$ cat config.mk
export PLATFORM = asap7
export DESIGN_NAME = game_ctrl
export DESIGN_NICKNAME = d
export VERILOG_FILES = /design/src/rtl/game_pkg.sv /design/src/rtl/game_ctrl_rise_detect.sv /design/src/rtl/game_ctrl.sv
export SDC_FILE = /design/constraint.sdc
export NUM_CORES = 1
export LEC_CHECK = 0
export ABC_AREA = 0
export BUFFER_PORTS_ARGS = -buffer_cell BUFx2_ASAP7_75t_R
export CORE_ASPECT_RATIO = 1.25
export CORE_MARGIN = 1
export CORE_UTILIZATION = 25
export CORNER = BC
export CTS_CLUSTER_DIAMETER = 40
export DETAILED_ROUTE_END_ITERATION = 6
export SYNTH_ARGS = -nofsm -noshare
export SYNTH_HDL_FRONTEND = slang
export SYNTH_SLANG_ARGS = --single-unit
$ cat constraint.sdc
# times in ps, capacitances in fF
create_clock -name clk -period 314 [get_ports clk]
set_input_delay 15.7 -clock clk [delete_from_list [all_inputs] [get_ports clk]]
set_output_delay 15.7 -clock clk [all_outputs]
set_load 0.5 [all_outputs]
$ cat src/rtl/game_pkg.sv
// Shared types and default tuning constants for the game sequencer.
package game_pkg;

  typedef enum logic [1:0] {
    IDLE = 2'd0,
    PLAY = 2'd1,
    HIT  = 2'd2,
    OVER = 2'd3
  } game_state_e;

  localparam int SCORE_W_DEF     = 16;
  localparam int HIT_FRAMES_DEF  = 60;
  localparam int OVER_FRAMES_DEF = 120;
  localparam int FLASH_SH_DEF    = 3;
  localparam int FCNT_W          = 8;

endpackage

$ cat src/rtl/game_ctrl_rise_detect.sv
// Single-bit rising-edge detector with a configurable delay-flop reset value.
module rise_detect #(
  parameter logic RST_VAL = 1'b0
) (
  input  logic clk,
  input  logic rst_n,
  input  logic d_i,
  output logic rise_o
);

  logic d_q;

  always_ff @(posedge clk or negedge rst_n) begin
    if (!rst_n) d_q <= RST_VAL;
    else        d_q <= d_i;
  end

  assign rise_o = d_i & ~d_q;

endmodule

$ cat src/rtl/game_ctrl.sv
// Game flow sequencer: IDLE/PLAY/HIT/OVER, scoring and barry control.
module game_ctrl
  import game_pkg::*;
#(
  parameter int SCORE_W     = SCORE_W_DEF,
  parameter int HIT_FRAMES  = HIT_FRAMES_DEF,
  parameter int OVER_FRAMES = OVER_FRAMES_DEF,
  parameter int FLASH_SH    = FLASH_SH_DEF
) (
  input  logic               clk,
  input  logic               reset,
  input  logic               start_btn,
  input  logic               fly_btn,
  input  logic               frame_tick,
  input  logic               collide,
  output logic               barry_rst,
  output logic               barry_in,
  output logic               scroll_en,
  output logic [SCORE_W-1:0] score,
  output logic [SCORE_W-1:0] high_score,
  output logic [1:0]         state_o,
  output logic               hit_flash,
  output logic               game_over
);

  localparam logic [FCNT_W-1:0]  HIT_LAST  = FCNT_W'(HIT_FRAMES - 1);
  localparam logic [FCNT_W-1:0]  OVER_LAST = FCNT_W'(OVER_FRAMES);
  localparam logic [FCNT_W-1:0]  FCNT_ONE  = FCNT_W'(1);
  localparam logic [SCORE_W-1:0] SCORE_ONE = SCORE_W'(1);

  game_state_e        state_q;
  logic [FCNT_W-1:0]  fcnt_q;
  logic [FCNT_W-1:0]  fcnt_inc;
  logic [SCORE_W-1:0] score_q;
  logic [SCORE_W-1:0] high_q;
  logic               barry_rst_q;
  logic               barry_in_q;
  logic               scroll_q;
  logic               flash_q;
  logic               over_q;
  logic               start_rise;

  // Delay flop resets high so a button held through reset gives no edge
  rise_detect #(.RST_VAL(1'b1)) u_start_rise (
    .clk    (clk),
    .rst_n  (reset),
    .d_i    (start_btn),
    .rise_o (start_rise)
  );

  assign fcnt_inc = fcnt_q + FCNT_ONE;

  always_ff @(posedge clk or negedge reset) begin
    if (!reset) begin
      state_q     <= IDLE;
      fcnt_q      <= '0;
      score_q     <= '0;
      high_q      <= '0;
      barry_rst_q <= 1'b1;
      barry_in_q  <= 1'b0;
      scroll_q    <= 1'b0;
      flash_q     <= 1'b0;
      over_q      <= 1'b0;
    end else begin
      unique case (state_q)
        IDLE: begin
          if (start_rise) begin
            state_q     <= PLAY;
            score_q     <= '0;
            fcnt_q      <= '0;
            barry_rst_q <= 1'b0;
            scroll_q    <= 1'b1;
            barry_in_q  <= fly_btn;
          end
        end
        PLAY: begin
          if (collide) begin
            state_q    <= HIT;
            fcnt_q     <= '0;
            scroll_q   <= 1'b0;
            barry_in_q <= 1'b0;
            flash_q    <= 1'b0;
          end else begin
            barry_in_q <= fly_btn;
            if (frame_tick && score_q != '1)
              score_q <= score_q + SCORE_ONE;
          end
        end
        HIT: begin
          if (frame_tick) begin
            if (fcnt_q == HIT_LAST) begin
              state_q <= OVER;
              fcnt_q  <= '0;
              flash_q <= 1'b0;
              over_q  <= 1'b1;
              if (score_q > high_q)
                high_q <= score_q;
            end else begin
              fcnt_q  <= fcnt_inc;
              flash_q <= fcnt_inc[FLASH_SH];
            end
          end
        end
        OVER: begin
          if (frame_tick && fcnt_q != OVER_LAST)
            fcnt_q <= fcnt_inc;
          // Early presses are dropped, not remembered
          if (start_rise && fcnt_q == OVER_LAST) begin
            state_q     <= IDLE;
            barry_rst_q <= 1'b1;
            over_q      <= 1'b0;
          end
        end
        default: state_q <= IDLE;
      endcase
    end
  end

  assign state_o    = state_q;
  assign score      = score_q;
  assign high_score = high_q;
  assign barry_rst  = barry_rst_q;
  assign barry_in   = barry_in_q;
  assign scroll_en  = scroll_q;
  assign hit_flash  = flash_q;
  assign game_over  = over_q;

endmodule
==> impl_table.tex, run 1 <==
\begin{tabular}{lr}
\hline
Metric & Value \\
\hline
\multicolumn{2}{l}{\textbf{Detailed routing}} \\
Number of nets with antenna violations after routing & 0 \\
Total number of vias & 3424 \\
Number of DRC violations after detailed routing & 0 \\
Post-Route WL & 998 µm \\
Via-per-instance ratio & 6.522 \\
Routed wirelength normalized by instance count & approximately 1.9 µm \\
Iteration count of the initial detailed-routing pass & 3 \\
First-iteration detailed-routing DRC count & 87 \\
\multicolumn{2}{l}{\textbf{Global routing}} \\
Global router's overall resource usage & 0.05315 \\
Global-route wire length before repair & approximately 1600 µm \\
Via count of the first global-routing pass & $\sim$3000 \\
Remaining global-route overflow & 0 \\
Maximum number of pins on one net before global-route repair & 49 \\
\multicolumn{2}{l}{\textbf{Power and ir drop}} \\
Switching power & 315.5 µW \\
Comb pwr share & 0.465 \\
Internal Dissipation & 406.3 µW \\
Maximum vdd drop & between 3000 and 4000 µV \\
Total power divided by cell area & 13810 nW/µm² \\
Part of the power in registers & 0.354 \\
Leakage power of the design & 27.68 nW \\
Switching portion of total power & 0.4371 \\
Share of total power in the clock network & 0.181 \\
\multicolumn{2}{l}{\textbf{Setup path}} \\
Worst reg2reg endpoint & score[5]\$\_DFFE\_PN0P\_ \\
Depth of the most critical reg-to-reg path & 7 \\
Worst setup path endpoint & score[5]\$\_DFFE\_PN0P\_ \\
Arrival time at the worst endpoint & about 310 ps \\
Reg2Reg Setup Slack & 32 ps \\
Slowest cell on the critical path & DFFASRHQNx1\_ASAP7\_75t\_R \\
CP Depth & 7 \\
Startpoint Class & flip-flop \\
Classification of the worst setup path & flip-flop to flip-flop \\
Critical-path cell list & OR3x2 -> OR4x1 -> OR4x1 -> OR3x1 -> AO21x1 -> NAND2x1 -> AO21x1 \\
Worst stage delay on the critical path & approximately 60 ps \\
Critical path origin & score[1]\$\_DFFE\_PN0P\_ \\
Top Family by Delay on Critical Path & simple AND/OR/NAND/NOR gates \\
Startpoint of the lowest-slack register-to-register path & score[1]\$\_DFFE\_PN0P\_ \\
CP required & 346 ps \\
Top fanout value on the critical path & 7 \\
Total buffers and inverters traversed by the critical path & 0 \\
Endpoint kind of the worst setup timing path & flip-flop \\
\multicolumn{2}{l}{\textbf{STA}} \\
Period Utilization, post-route & 0.8986 \\
Number of failing setup endpoints in the final timing report & 0 \\
Total negative slack for setup checks & 0 ps \\
Slew Limit Fails & 0 \\
Hold Slack & -5.528 ps \\
Clock tree skew after final layout & 4.110 ps \\
Setup repair after global routing missed its margin & no \\
Transition time at the pin with the least slew margin & between 150 and 200 ps \\
Crit path time final & 282.2 ps \\
Slew Limit Headroom & 0.4586 \\
Endpoints failing hold & 5 \\
Max frequency & roughly 3.5 GHz \\
\multicolumn{2}{l}{\textbf{Floorplan}} \\
Area of the placeable core & 171.6 µm² \\
Overall die height & 16.77 µm \\
Die Outline Area & around 230 µm² \\
Top-level I/O count & 45 \\
Die Wd & 13.82 µm \\
Number of core rows & 54 \\
Starting utilization of the core area & 0.2543 \\
\multicolumn{2}{l}{\textbf{Flow run}} \\
Total of max-cap violations & 0 \\
\multicolumn{2}{l}{\textbf{Synthesis}} \\
Synthesized-area fraction occupied by ao, oa, aoi and oai cells & 0.2752 \\
Top-count cell post-synth & AO21x1\_ASAP7\_75t\_R \\
Post-synthesis instance area & 43.65 µm² \\
Post-synth cell types & 34 \\
Largest family of logic cells by synthesized area & compound AO/OA/AOI/OAI gates \\
Largest cells by area after synthesis & DFFASRHQNx1\_ASAP7\_75t\_R (42\%), AO21x1\_ASAP7\_75t\_R (10\%), OA21x2\_ASAP7\_75t\_R (6.1\%), INVx1\_ASAP7\_75t\_R (5.0\%), XNOR2x2\_ASAP7\_75t\_R (3.3\%) \\
Asr flop ratio synth & 1.000 \\
Adder-cell area share of the yosys netlist & 0.009018 \\
Yosys reg bits & 48 \\
Area leader, netlist & DFFASRHQNx1\_ASAP7\_75t\_R \\
Number of instances in the synthesized netlist & between 300 and 400 \\
Count of synthesis-stage warnings from yosys & 1 \\
Sequential cell area fraction in the yosys report & 0.4168 \\
Top-area cell type share of the netlist area & 0.4168 \\
Synthesized area per cell & 0.1347 µm² \\
Share of the synthesized netlist area taken by xor and xnor gates & 0.05144 \\
Simple-gate share of the synthesized area & 0.1673 \\
Main synth FF type & DFFASRHQNx1\_ASAP7\_75t\_R \\
Leading post-synthesis cells by instance count & AO21x1\_ASAP7\_75t\_R (52), INVx1\_ASAP7\_75t\_R (50), DFFASRHQNx1\_ASAP7\_75t\_R (48) \\
\multicolumn{2}{l}{\textbf{Worst hold path}} \\
Hold crit path type & input pin to async pin \\
\multicolumn{2}{l}{\textbf{Outcome}} \\
Violated checks & negative hold slack \\
Status & finished with violations \\
\multicolumn{2}{l}{\textbf{Clock network}} \\
Total clock sinks & 48 \\
Master cell of the clock root buffer & BUFx4\_ASAP7\_75t\_R \\
CTS Buf Count & 5 \\
Later-pin clock latency in the skew report & 46 ps \\
TritonCTS clock tree & built \\
Clock-pin slew on the worst setup and hold paths & 23 ps \\
Buffers from clock root to sink, at most & 2 \\
Number of H-tree levels & 2 \\
Setup fix buffers added after clock tree synthesis & 0 \\
Number of gates given a new drive strength after cts & 0 \\
\multicolumn{2}{l}{\textbf{Placed design}} \\
Total placed cells including tap cells & 511 \\
Instance area after placement & between 50 and 60 µm² \\
Gpl congestion & approximately 0.55 \\
Port Buffers & between 40 and 50 \\
DPL Wire Length & approximately 740 µm \\
\multicolumn{2}{l}{\textbf{Finish}} \\
Fraction of final layout cells sized beyond drive strength 1 & 0.3022 \\
Final standard cell count with taps included and fillers excluded & 525 \\
Post-route cell area & 52.27 µm² \\
Final net count & 422 \\
Area growth from synthesis to layout & 19.74\% \\
Number of antenna diodes & 0 \\
Layout filler cell count & 814 \\
\hline
\end{tabular}
-- timing repair --
item / 4_1_cts / 5_1_grt
hold endpoints to repair: 4 / 0
setup endpoints to repair: 0 / 0
hold buffers: 6 / 0
-- power by group through the flow --
stage          sequential (mW)  clock, mW  combinational (mW)
2_1_floorplan            0.241          0               0.314
3_3_place_gp             0.260          0               0.331
3_5_place_dp             0.261          0               0.334
4_1_cts                  0.256      0.133               0.336
5_1_grt                  0.259      0.140               0.352
6_report                 0.255      0.131               0.336
-- worst register-to-register path, stage by stage, from the launching register on --
cell                     delay [ps]
DFFASRHQNx1_ASAP7_75t_R          60
OR3x2_ASAP7_75t_R                38
OR4x1_ASAP7_75t_R                34
OR4x1_ASAP7_75t_R                39
OR3x1_ASAP7_75t_R                30
AO21x1_ASAP7_75t_R               35
NAND2x1_ASAP7_75t_R              17
AO21x1_ASAP7_75t_R               16
-- per-layer routing --
metal,wire length (µm),track usage
M3,519,0.1118
M2,384,0.1141
M6,0,0
M7,0,0
M4,76,0.02090
M5,18,0.01132
-- state kept, by name, summed over array words and instances, names as in the netlist --
signal and flops:
high_score 16, score 16, fcnt_q 8, state_o 2, barry_in 1, barry_rst 1
game_over 1, hit_flash 1, scroll_en 1, u_start_rise.d_q 1
-- how the worst min path moves through the flow --
stage / start / end / cells after the start
after floorplan: reset / barry_rst$_DFFE_PN1P_ / 0
after detailed placement: start_btn / u_start_rise.d_q$_DFF_PN1_ / 1
after global routing: reset / fcnt_q[6]$_DFFE_PN0P_ / 1
after CTS: reset / fcnt_q[5]$_DFFE_PN0P_ / 1
final: reset / fcnt_q[6]$_DFFE_PN0P_ / 1
after global placement: start_btn / u_start_rise.d_q$_DFF_PN1_ / 1
-- kinds of logic after synthesis --
logic type / count (synthesis)
compound gates: 116
simple gates: 77
buf+inv: 65
flops: 48
xor+xnor: 14
fa+ha+maj: 3
other cells: 1
-- placed cells by master (no fill, tap or decap), types with 2 or more instances in the layout --
cell | synthesis | routed
NAND2x1_ASAP7_75t_R | 9 | 9
AO221x1_ASAP7_75t_R | 5 | 5
AND5x1_ASAP7_75t_R | 3 | 3
OA21x2_ASAP7_75t_R | 26 | 26
AO22x1_ASAP7_75t_R | 4 | 4
BUFx4_ASAP7_75t_R | 0 | 5
AO21x1_ASAP7_75t_R | 52 | 52
BUFx3_ASAP7_75t_R | 2 | 3
DFFASRHQNx1_ASAP7_75t_R | 48 | 48
BUFx2_ASAP7_75t_R | 11 | 51
AOI21x1_ASAP7_75t_R | 6 | 6
XNOR2x2_ASAP7_75t_R | 9 | 9
AND2x2_ASAP7_75t_R | 8 | 8
OR3x1_ASAP7_75t_R | 10 | 10
OR4x1_ASAP7_75t_R | 5 | 5
NAND3x1_ASAP7_75t_R | 2 | 2
XOR2x2_ASAP7_75t_R | 5 | 5
AOI22x1_ASAP7_75t_R | 4 | 4
AND4x1_ASAP7_75t_R | 4 | 4
OA211x2_ASAP7_75t_R | 5 | 5
AO32x1_ASAP7_75t_R | 2 | 2
TIEHIx1_ASAP7_75t_R | 1 | 48
INVx1_ASAP7_75t_R | 50 | 50
NOR3x1_ASAP7_75t_R | 2 | 2
OR2x2_ASAP7_75t_R | 6 | 6
NOR2x1_ASAP7_75t_R | 12 | 12
OAI21x1_ASAP7_75t_R | 10 | 10
MAJx2_ASAP7_75t_R | 3 | 3
AND3x1_ASAP7_75t_R | 13 | 13
-- metrics by stage --
| step | utilization | worst slack, ps | power, mW |
|---|---|---|---|
| detailed placement | 0.2975 | 37.80 | 0.5945 |
| global route | 0.3045 | 26.49 | 0.7510 |
| global placement | 0.2975 | 43.52 | 0.5905 |
| floorplan | - | 48.75 | 0.5551 |
| CTS | 0.3045 | 32.93 | 0.7249 |
| finish | 0.3045 | 31.83 | 0.7217 |
-- layout make-up --
cell class	count	area (µm²)	area share
sequential	48	18.20	0.3481
clock inverter	2	0.1895	0.003626
inverter	50	2.187	0.04184
tap	108	3.149	0.06025
timing repair buffer	53	3.907	0.07476
multi-input combinational	210	21.96	0.4201
tie	48	2.100	0.04017
clock buffer	6	0.5832	0.01116
No activity file was read; power rests on OpenSTA's default activity.
==> run 2, diff against run 1 <==
- CTS_BUF_LIST: unset -> BUFx4_ASAP7_75t_R BUFx8_ASAP7_75t_R BUFx16f_ASAP7_75t_R
==> run 2 against run 1 <==
The run still ends with negative hold slack unresolved. Worst hold slack better by 0.19 ps. Wire length up 0.10%. Total power up 0.52%. Sequential power about the same. Utilization about the same. Clock-buffer cell count unchanged. Clock power about the same. Largest cell class unchanged.
==> impl_table.tex, run 2 (same netlist as run 1, synthesis figures left out) <==
\begin{tabular}{lr}
\hline
Metric & Value \\
\hline
\multicolumn{2}{l}{\textbf{Outcome}} \\
Status & finished with violations \\
Violated checks & negative hold slack \\
\multicolumn{2}{l}{\textbf{Power and ir drop}} \\
Part of the power in registers & 0.352 (-0.002) \\
Leakage power of the design & 27.71 nW (+0.12\%) \\
Switching portion of total power & 0.4353 (-0.001816) \\
Internal Dissipation & 409.7 µW (+0.85\%) \\
Total power divided by cell area & 13870 nW/µm² (+0.46\%) \\
Share of total power in the clock network & 0.185 (+0.004) \\
Switching power & 315.8 µW (+0.10\%) \\
Comb pwr share & 0.463 (-0.002) \\
Maximum vdd drop & 3852 µV (+0.53\%) \\
\multicolumn{2}{l}{\textbf{Setup path}} \\
CP required & 345 ps (about the same) \\
Slowest cell on the critical path & DFFASRHQNx1\_ASAP7\_75t\_R \\
Startpoint Class & flip-flop \\
Endpoint kind of the worst setup timing path & flip-flop \\
Reg2Reg Setup Slack & 32 ps (about the same) \\
Top fanout value on the critical path & 7 (unchanged) \\
Critical path origin & score[1]\$\_DFFE\_PN0P\_ \\
Arrival time at the worst endpoint & 314 ps (about the same) \\
Startpoint of the lowest-slack register-to-register path & score[1]\$\_DFFE\_PN0P\_ \\
Worst stage delay on the critical path & 60 ps (about the same) \\
Critical-path cell list & OR3x2 -> OR4x1 -> OR4x1 -> OR3x1 -> AO21x1 -> NAND2x1 -> AO21x1 \\
Classification of the worst setup path & flip-flop to flip-flop \\
\multicolumn{2}{l}{\textbf{Finish}} \\
Commonest cells after routing, fill and taps aside & AO21x1\_ASAP7\_75t\_R (52), INVx1\_ASAP7\_75t\_R (50), BUFx2\_ASAP7\_75t\_R (50) \\
Area growth from synthesis to layout & 19.81\% (about the same) \\
Final standard cell count with taps included and fillers excluded & 525 (unchanged) \\
Number of antenna diodes & 0 (unchanged) \\
Fraction of final layout cells sized beyond drive strength 1 & 0.3022 (unchanged) \\
Final net count & 422 (unchanged) \\
Most common cell after layout, fill and taps aside & AO21x1\_ASAP7\_75t\_R \\
Layout filler cell count & 815 (+0.12\%) \\
\multicolumn{2}{l}{\textbf{Floorplan}} \\
Number of core rows & 54 (unchanged) \\
Die Outline Area & 231.8 µm² (unchanged) \\
Die Wd & 13.82 µm (unchanged) \\
Top-level I/O count & 45 (unchanged) \\
Overall die height & 16.77 µm (unchanged) \\
Area of the placeable core & 171.6 µm² (unchanged) \\
Starting utilization of the core area & 0.2543 (unchanged) \\
\multicolumn{2}{l}{\textbf{Clock network}} \\
Number of H-tree levels & 2 (unchanged) \\
Total clock sinks & 48 (unchanged) \\
Later-pin clock latency in the skew report & 46 ps (about the same) \\
Number of gates given a new drive strength after cts & 0 (unchanged) \\
CTS Buf Count & 5 (unchanged) \\
Buffers from clock root to sink, at most & 2 (unchanged) \\
Clock-pin slew on the worst setup and hold paths & 23 ps (about the same) \\
TritonCTS clock tree & built \\
Master cell of the clock root buffer & BUFx4\_ASAP7\_75t\_R \\
Setup fix buffers added after clock tree synthesis & 0 (unchanged) \\
\multicolumn{2}{l}{\textbf{Detailed routing}} \\
Number of DRC violations after detailed routing & 0 (unchanged) \\
Routed wirelength normalized by instance count & 1.903 µm (+0.10\%) \\
Number of nets with antenna violations after routing & 0 (unchanged) \\
Iteration count of the initial detailed-routing pass & 3 (unchanged) \\
Post-Route WL & 999 µm (+0.10\%) \\
Via-per-instance ratio & 6.488 (-0.53\%) \\
Total number of vias & 3406 (-0.53\%) \\
First-iteration detailed-routing DRC count & 72 (-17\%) \\
\multicolumn{2}{l}{\textbf{Global routing}} \\
Remaining global-route overflow & 0 (unchanged) \\
Global router's overall resource usage & 0.05330 (+0.0001497) \\
Global-route wire length before repair & 1572 µm (+0.13\%) \\
Maximum number of pins on one net before global-route repair & 49 (unchanged) \\
Via count of the first global-routing pass & 3040 (-0.033\%) \\
\multicolumn{2}{l}{\textbf{Placed design}} \\
Port Buffers & 44 (unchanged) \\
Pre-CTS setup slack & 37.80 ps (unchanged) \\
DPL Wire Length & 741.3 µm (unchanged) \\
Total placed cells including tap cells & 511 (unchanged) \\
Gpl congestion & 0.5549 (unchanged) \\
\multicolumn{2}{l}{\textbf{Worst hold path}} \\
Hold crit path type & input pin to async pin \\
\multicolumn{2}{l}{\textbf{STA}} \\
Max frequency & 3.542 GHz (about the same) \\
Slew Limit Headroom & 0.4582 (about the same) \\
Crit path time final & 282.3 ps (+0.1582 ps) \\
Number of failing setup endpoints in the final timing report & 0 (unchanged) \\
Total negative slack for setup checks & 0 ps (unchanged) \\
Clock tree skew after final layout & 4.387 ps (+0.2774 ps) \\
Slew Limit Fails & 0 (unchanged) \\
Period Utilization, post-route & 0.8991 (about the same) \\
Endpoints failing hold & 5 (unchanged) \\
Hold Slack & -5.337 ps (+0.1912 ps) \\
Setup repair after global routing missed its margin & no \\
Transition time at the pin with the least slew margin & 173.4 ps (+0.1231 ps) \\
Post-route worst setup slack & 31.67 ps (-0.1582 ps) \\
\multicolumn{2}{l}{\textbf{Flow run}} \\
Total of max-cap violations & 0 (unchanged) \\
\hline
\end{tabular}
## run 2: cell count changes in the layout (fill, tap and decap cells not counted)
cell,delta
BUFx2_ASAP7_75t_R,-1
BUFx4_ASAP7_75t_R,+1
## run 2: power by group through the flow
stage	clock [mW]	sequential, mW	combinational [mW]
CTS	0.137	0.256	0.336
detailed placement	0	0.261	0.334
global route	0.144	0.259	0.352
floorplan	0	0.241	0.314
global placement	0	0.260	0.331
finish	0.134	0.255	0.336
## run 2: metrics by stage
step                      cell area (µm²)  total power [mW]  utilization
after floorplan                     45.71            0.5551            -
after global placement              51.06            0.5905       0.2975
after detailed placement            51.06            0.5945       0.2975
after CTS                           52.30            0.7286       0.3047
after global routing                52.30            0.7547       0.3047
final                               52.30            0.7255       0.3047
## run 2: worst paths after layout
path / cells past startpoint / endpoint
worst max-delay path: 7 / score[5]$_DFFE_PN0P_
worst min-delay path: 1 / fcnt_q[6]$_DFFE_PN0P_
worst max register to register: 7 / score[5]$_DFFE_PN0P_
worst min register to register: 1 / hit_flash$_DFFE_PN0P_
max in group asynchronous: 1 / u_start_rise.d_q$_DFF_PN1_
min in group clk: 4 / hit_flash$_DFFE_PN0P_
## run 2: final cells by class
type / instances / area (µm²) / share of cell area
tap: 108 / 3.149 / 0.06022
clock buffer: 6 / 0.6124 / 0.01171
timing repair buffer: 53 / 3.907 / 0.07471
sequential: 48 / 18.20 / 0.3479
inverter: 50 / 2.187 / 0.04182
tie: 48 / 2.100 / 0.04014
clock inverter: 2 / 0.1895 / 0.003624
multi-input combinational: 210 / 21.96 / 0.4198
## run 2: metal layers
metal	vias up	wire length, µm	share of wire	global-route usage
M7	-	0	0	0
M6	0	0	0	0
M5	0	19	0.019	0.01185
M4	27	76	0.076	0.02090
M3	196	517	0.52	0.1124
M2	1935	386	0.39	0.1137
M1	1248	-	-	-
## run 2: critical path, delay by kind of cell, from the launching register on
kind / cells / cell delay (ps)
AND/OR/NAND/NOR: 5 / 156
AO/OA/AOI/OAI: 2 / 50
flip-flops: 1 / 60
## run 2: what timing repair did
item / CTS / global route
endpoints found under the setup margin: 0 / 0
endpoints found under the hold margin: 4 / 0
hold buffers: 6 / 0
==> run 3, diff against run 2 <==
- SYNTH_HIERARCHICAL: unset -> 1
- SYNTH_MINIMUM_KEEP_SIZE: unset -> 0
==> run 3 against run 2 <==
The run now ends clean. Non-clock buffer count increased by 5. Wire length decreased by 6.4%. Sequential power increased by 33%. Maximum frequency increased by 1.0%. Sequential share of layout area decreased by 0.45 points.
==> impl_table.tex, run 3 <==
\begin{tabular}{lr}
\hline
Metric & Value \\
\hline
\multicolumn{2}{l}{\textbf{Synthesis}} \\
Post-synthesis instance area & 44.56 µm² (+2.1\%) \\
Main synth FF type & DFFASRHQNx1\_ASAP7\_75t\_R \\
Number of instances in the synthesized netlist & 331 (+2.2\%) \\
Synthesized area per cell & 0.1346 µm² (about the same) \\
Area leader, netlist & DFFASRHQNx1\_ASAP7\_75t\_R \\
Leading post-synthesis cells by instance count & INVx1\_ASAP7\_75t\_R (51), DFFASRHQNx1\_ASAP7\_75t\_R (48), AO21x1\_ASAP7\_75t\_R (43) \\
Count of synthesis-stage warnings from yosys & 33 (+32) \\
Top-area cell type share of the netlist area & 0.4084 (-0.008457) \\
Post-synth cell types & 36 (+5.9\%) \\
Largest cells by area after synthesis & DFFASRHQNx1\_ASAP7\_75t\_R (41\%), OA21x2\_ASAP7\_75t\_R (8.5\%), AO21x1\_ASAP7\_75t\_R (8.4\%), INVx1\_ASAP7\_75t\_R (5.0\%), OAI21x1\_ASAP7\_75t\_R (4.2\%) \\
Sequential cell area fraction in the yosys report & 0.4084 (-0.008457) \\
Asr flop ratio synth & 1.000 (unchanged) \\
Top-count cell post-synth & INVx1\_ASAP7\_75t\_R \\
Yosys reg bits & 48 (unchanged) \\
\multicolumn{2}{l}{\textbf{Setup path}} \\
CP Depth & 7 (unchanged) \\
Top Family by Delay on Critical Path & simple AND/OR/NAND/NOR gates \\
Top fanout value on the critical path & 16 (+9) \\
Arrival time at the worst endpoint & 312 ps (about the same) \\
Total buffers and inverters traversed by the critical path & 0 (unchanged) \\
CP required & 347 ps (about the same) \\
Worst stage delay on the critical path & 62 ps (+2 ps) \\
Critical-path cell list & XOR2x2 -> OR4x1 -> OR4x1 -> OR3x1 -> AO21x1 -> NAND2x1 -> OA21x2 \\
Startpoint Class & flip-flop \\
Depth of the most critical reg-to-reg path & 7 (unchanged) \\
Classification of the worst setup path & flip-flop to flip-flop \\
Endpoint kind of the worst setup timing path & flip-flop \\
Slowest cell on the critical path & DFFASRHQNx1\_ASAP7\_75t\_R \\
Most frequent cell on the critical path & OR4x1\_ASAP7\_75t\_R \\
\multicolumn{2}{l}{\textbf{Power and ir drop}} \\
Design Power & 1.034 mW (+43\%) \\
Maximum vdd drop & 4236 µV (+10\%) \\
Leakage power of the design & 26.68 nW (-3.7\%) \\
Total power divided by cell area & 19520 nW/µm² (+41\%) \\
\multicolumn{2}{l}{\textbf{Floorplan}} \\
Starting utilization of the core area & 0.2572 (+0.002902) \\
Die Wd & 13.94 µm (+0.88\%) \\
Area of the placeable core & 173.2 µm² (+0.92\%) \\
Die Outline Area & 235.9 µm² (+1.8\%) \\
Top-level I/O count & 45 (unchanged) \\
Overall die height & 16.93 µm (+0.91\%) \\
Number of core rows & 54 (unchanged) \\
\multicolumn{2}{l}{\textbf{Outcome}} \\
Status & finished, final reports clean \\
\multicolumn{2}{l}{\textbf{STA}} \\
Setup repair after global routing missed its margin & no \\
Period Utilization, post-route & 0.8901 (-0.009031) \\
Transition time at the pin with the least slew margin & 167.2 ps (-6.142 ps) \\
Clock tree skew after final layout & 3.330 ps (-1.057 ps) \\
Endpoints failing hold & 0 (-5) \\
Max frequency & 3.578 GHz (+1.0\%) \\
Total negative slack for setup checks & 0 ps (unchanged) \\
Crit path time final & 279.5 ps (-2.836 ps) \\
Hold Slack & 2.537 ps (+7.874 ps) \\
Slew Limit Fails & 0 (unchanged) \\
Number of failing setup endpoints in the final timing report & 0 (unchanged) \\
Slew Limit Headroom & 0.4774 (+0.01919) \\
\multicolumn{2}{l}{\textbf{Finish}} \\
Number of antenna diodes & 0 (unchanged) \\
Final standard cell count with taps included and fillers excluded & 531 (+1.1\%) \\
Commonest cells after routing, fill and taps aside & INVx1\_ASAP7\_75t\_R (51), BUFx2\_ASAP7\_75t\_R (50), DFFASRHQNx1\_ASAP7\_75t\_R (48), TIEHIx1\_ASAP7\_75t\_R (48), AO21x1\_ASAP7\_75t\_R (43) \\
Area growth from synthesis to layout & 18.91\% \\
Fraction of final layout cells sized beyond drive strength 1 & 0.3357 (+0.03354) \\
Final net count & 429 (+1.7\%) \\
Most common cell after layout, fill and taps aside & INVx1\_ASAP7\_75t\_R \\
Final cell utilization of the core & 0.3059 (+0.001186) \\
\multicolumn{2}{l}{\textbf{Clock network}} \\
Later-pin clock latency in the skew report & 45 ps (-2 ps) \\
Master cell of the clock root buffer & BUFx4\_ASAP7\_75t\_R \\
TritonCTS clock tree & built \\
Number of H-tree levels & 2 (unchanged) \\
Number of gates given a new drive strength after cts & 0 (unchanged) \\
Clock-pin slew on the worst setup and hold paths & 22 ps (about the same) \\
Total clock sinks & 48 (unchanged) \\
Buffers from clock root to sink, at most & 2 (unchanged) \\
CTS Buf Count & 5 (unchanged) \\
\multicolumn{2}{l}{\textbf{Detailed routing}} \\
Iteration count of the initial detailed-routing pass & 3 (unchanged) \\
Routed wirelength normalized by instance count & 1.761 µm (-7.5\%) \\
Via-per-instance ratio & 6.136 (-5.4\%) \\
Total number of vias & 3258 (-4.3\%) \\
Number of nets with antenna violations after routing & 0 (unchanged) \\
First-iteration detailed-routing DRC count & 114 (+58\%) \\
Post-Route WL & 935 µm (-6.4\%) \\
Number of DRC violations after detailed routing & 0 (unchanged) \\
\multicolumn{2}{l}{\textbf{Worst hold path}} \\
Hold crit path type & input pin to async pin \\
\multicolumn{2}{l}{\textbf{Placed design}} \\
Port Buffers & 44 (unchanged) \\
Total placed cells including tap cells & 518 (+1.4\%) \\
DPL Wire Length & 691.2 µm (-6.8\%) \\
Gpl congestion & 0.5135 (-7.5\%) \\
\multicolumn{2}{l}{\textbf{Global routing}} \\
Global-route wire length before repair & 1535 µm (-2.4\%) \\
Maximum number of pins on one net before global-route repair & 49 (unchanged) \\
Via count of the first global-routing pass & 3084 (+1.4\%) \\
Remaining global-route overflow & 0 (unchanged) \\
Global router's overall resource usage & 0.05046 (-0.002844) \\
\multicolumn{2}{l}{\textbf{Flow run}} \\
Total of max-cap violations & 0 (unchanged) \\
\hline
\end{tabular}
[run 3: cell types whose count changed in the layout (fill, tap and decap cells not counted), moves of 3 or more]
cell,delta
OA21x2_ASAP7_75t_R,+11
AO21x1_ASAP7_75t_R,-9
AND3x1_ASAP7_75t_R,-7
NOR2x1_ASAP7_75t_R,-7
OAI21x1_ASAP7_75t_R,+6
OR3x1_ASAP7_75t_R,+6
BUFx3_ASAP7_75t_R,+5
AND2x2_ASAP7_75t_R,-4
AND4x1_ASAP7_75t_R,-3
NAND2x1_ASAP7_75t_R,+3
OR2x2_ASAP7_75t_R,+3
OR4x1_ASAP7_75t_R,+3
[run 3: final cells by class]
class / count / area [µm²]
Clock inverter: 2 / 0.1458
Fill cell: 796 / 120.2
Tie cell: 48 / 2.100
Sequential cell: 48 / 18.20
Tap cell: 108 / 3.149
Multi-Input combinational cell: 211 / 22.31
Timing Repair Buffer: 58 / 4.345
Clock buffer: 5 / 0.5103
Inverter: 51 / 2.231
[run 3: stage by stage]
step	worst slack, ps	area (µm²)
2_1_floorplan	50.69	46.57
3_3_place_gp	41.67	51.89
3_5_place_dp	39.18	51.89
4_1_cts	35.73	52.98
5_1_grt	26.60	52.98
6_report	34.51	52.98
[run 3: worst paths after layout]
check	startpoint	to	slack, ps
setup / recovery	score[12]$_DFFE_PN0P_	high_score[1]$_DFFE_PN0P_	35
hold / removal	reset	barry_in$_DFFE_PN0P_	3
setup reg to reg	score[12]$_DFFE_PN0P_	high_score[1]$_DFFE_PN0P_	35
hold reg to reg	hit_flash$_DFFE_PN0P_	hit_flash$_DFFE_PN0P_	38
max in group asynchronous	reset	barry_rst$_DFFE_PN1P_	258
min in group clk	collide	hit_flash$_DFFE_PN0P_	4
[run 3: metal layers]
layer	up-vias	track usage	wire length, µm
M1	1263	-	-
M2	1828	0.1121	371
M3	141	0.1038	475
M4	26	0.01696	67
M5	0	0.01232	20
M6	0	0	0
M7	-	0	0
[run 3: logic make-up (layout without fill, tap and decap cells)]
group           count (synthesis)  count (layout)  share of synthesized area
xor+xnor                       15              15                    0.05399
flops                          48              48                     0.4084
other cells                     2              48                   0.001963
simple gates                   69              69                     0.1459
buf+inv                        70             116                    0.08901
fa+ha+maj                       3               3                   0.008835
compound gates                124             124                     0.2919
[run 3: power by group]
group / switching [mW] / leakage [nW] / internal, mW
clock network: 0.0781 / 0.478 / 0.0416
logic: 0.275 / 21.1 / 0.300
registers: 0.0870 / 5.14 / 0.253
total: 0.440 / 26.7 / 0.595
[run 3: what timing repair did]
| item | CTS | global route |
|---|---|---|
| hold endpoints to repair | 3 | 0 |
| setup endpoints to repair | 0 | 0 |
| hold buffers | 6 | 0 |
| setup buffers | 0 | 0 |
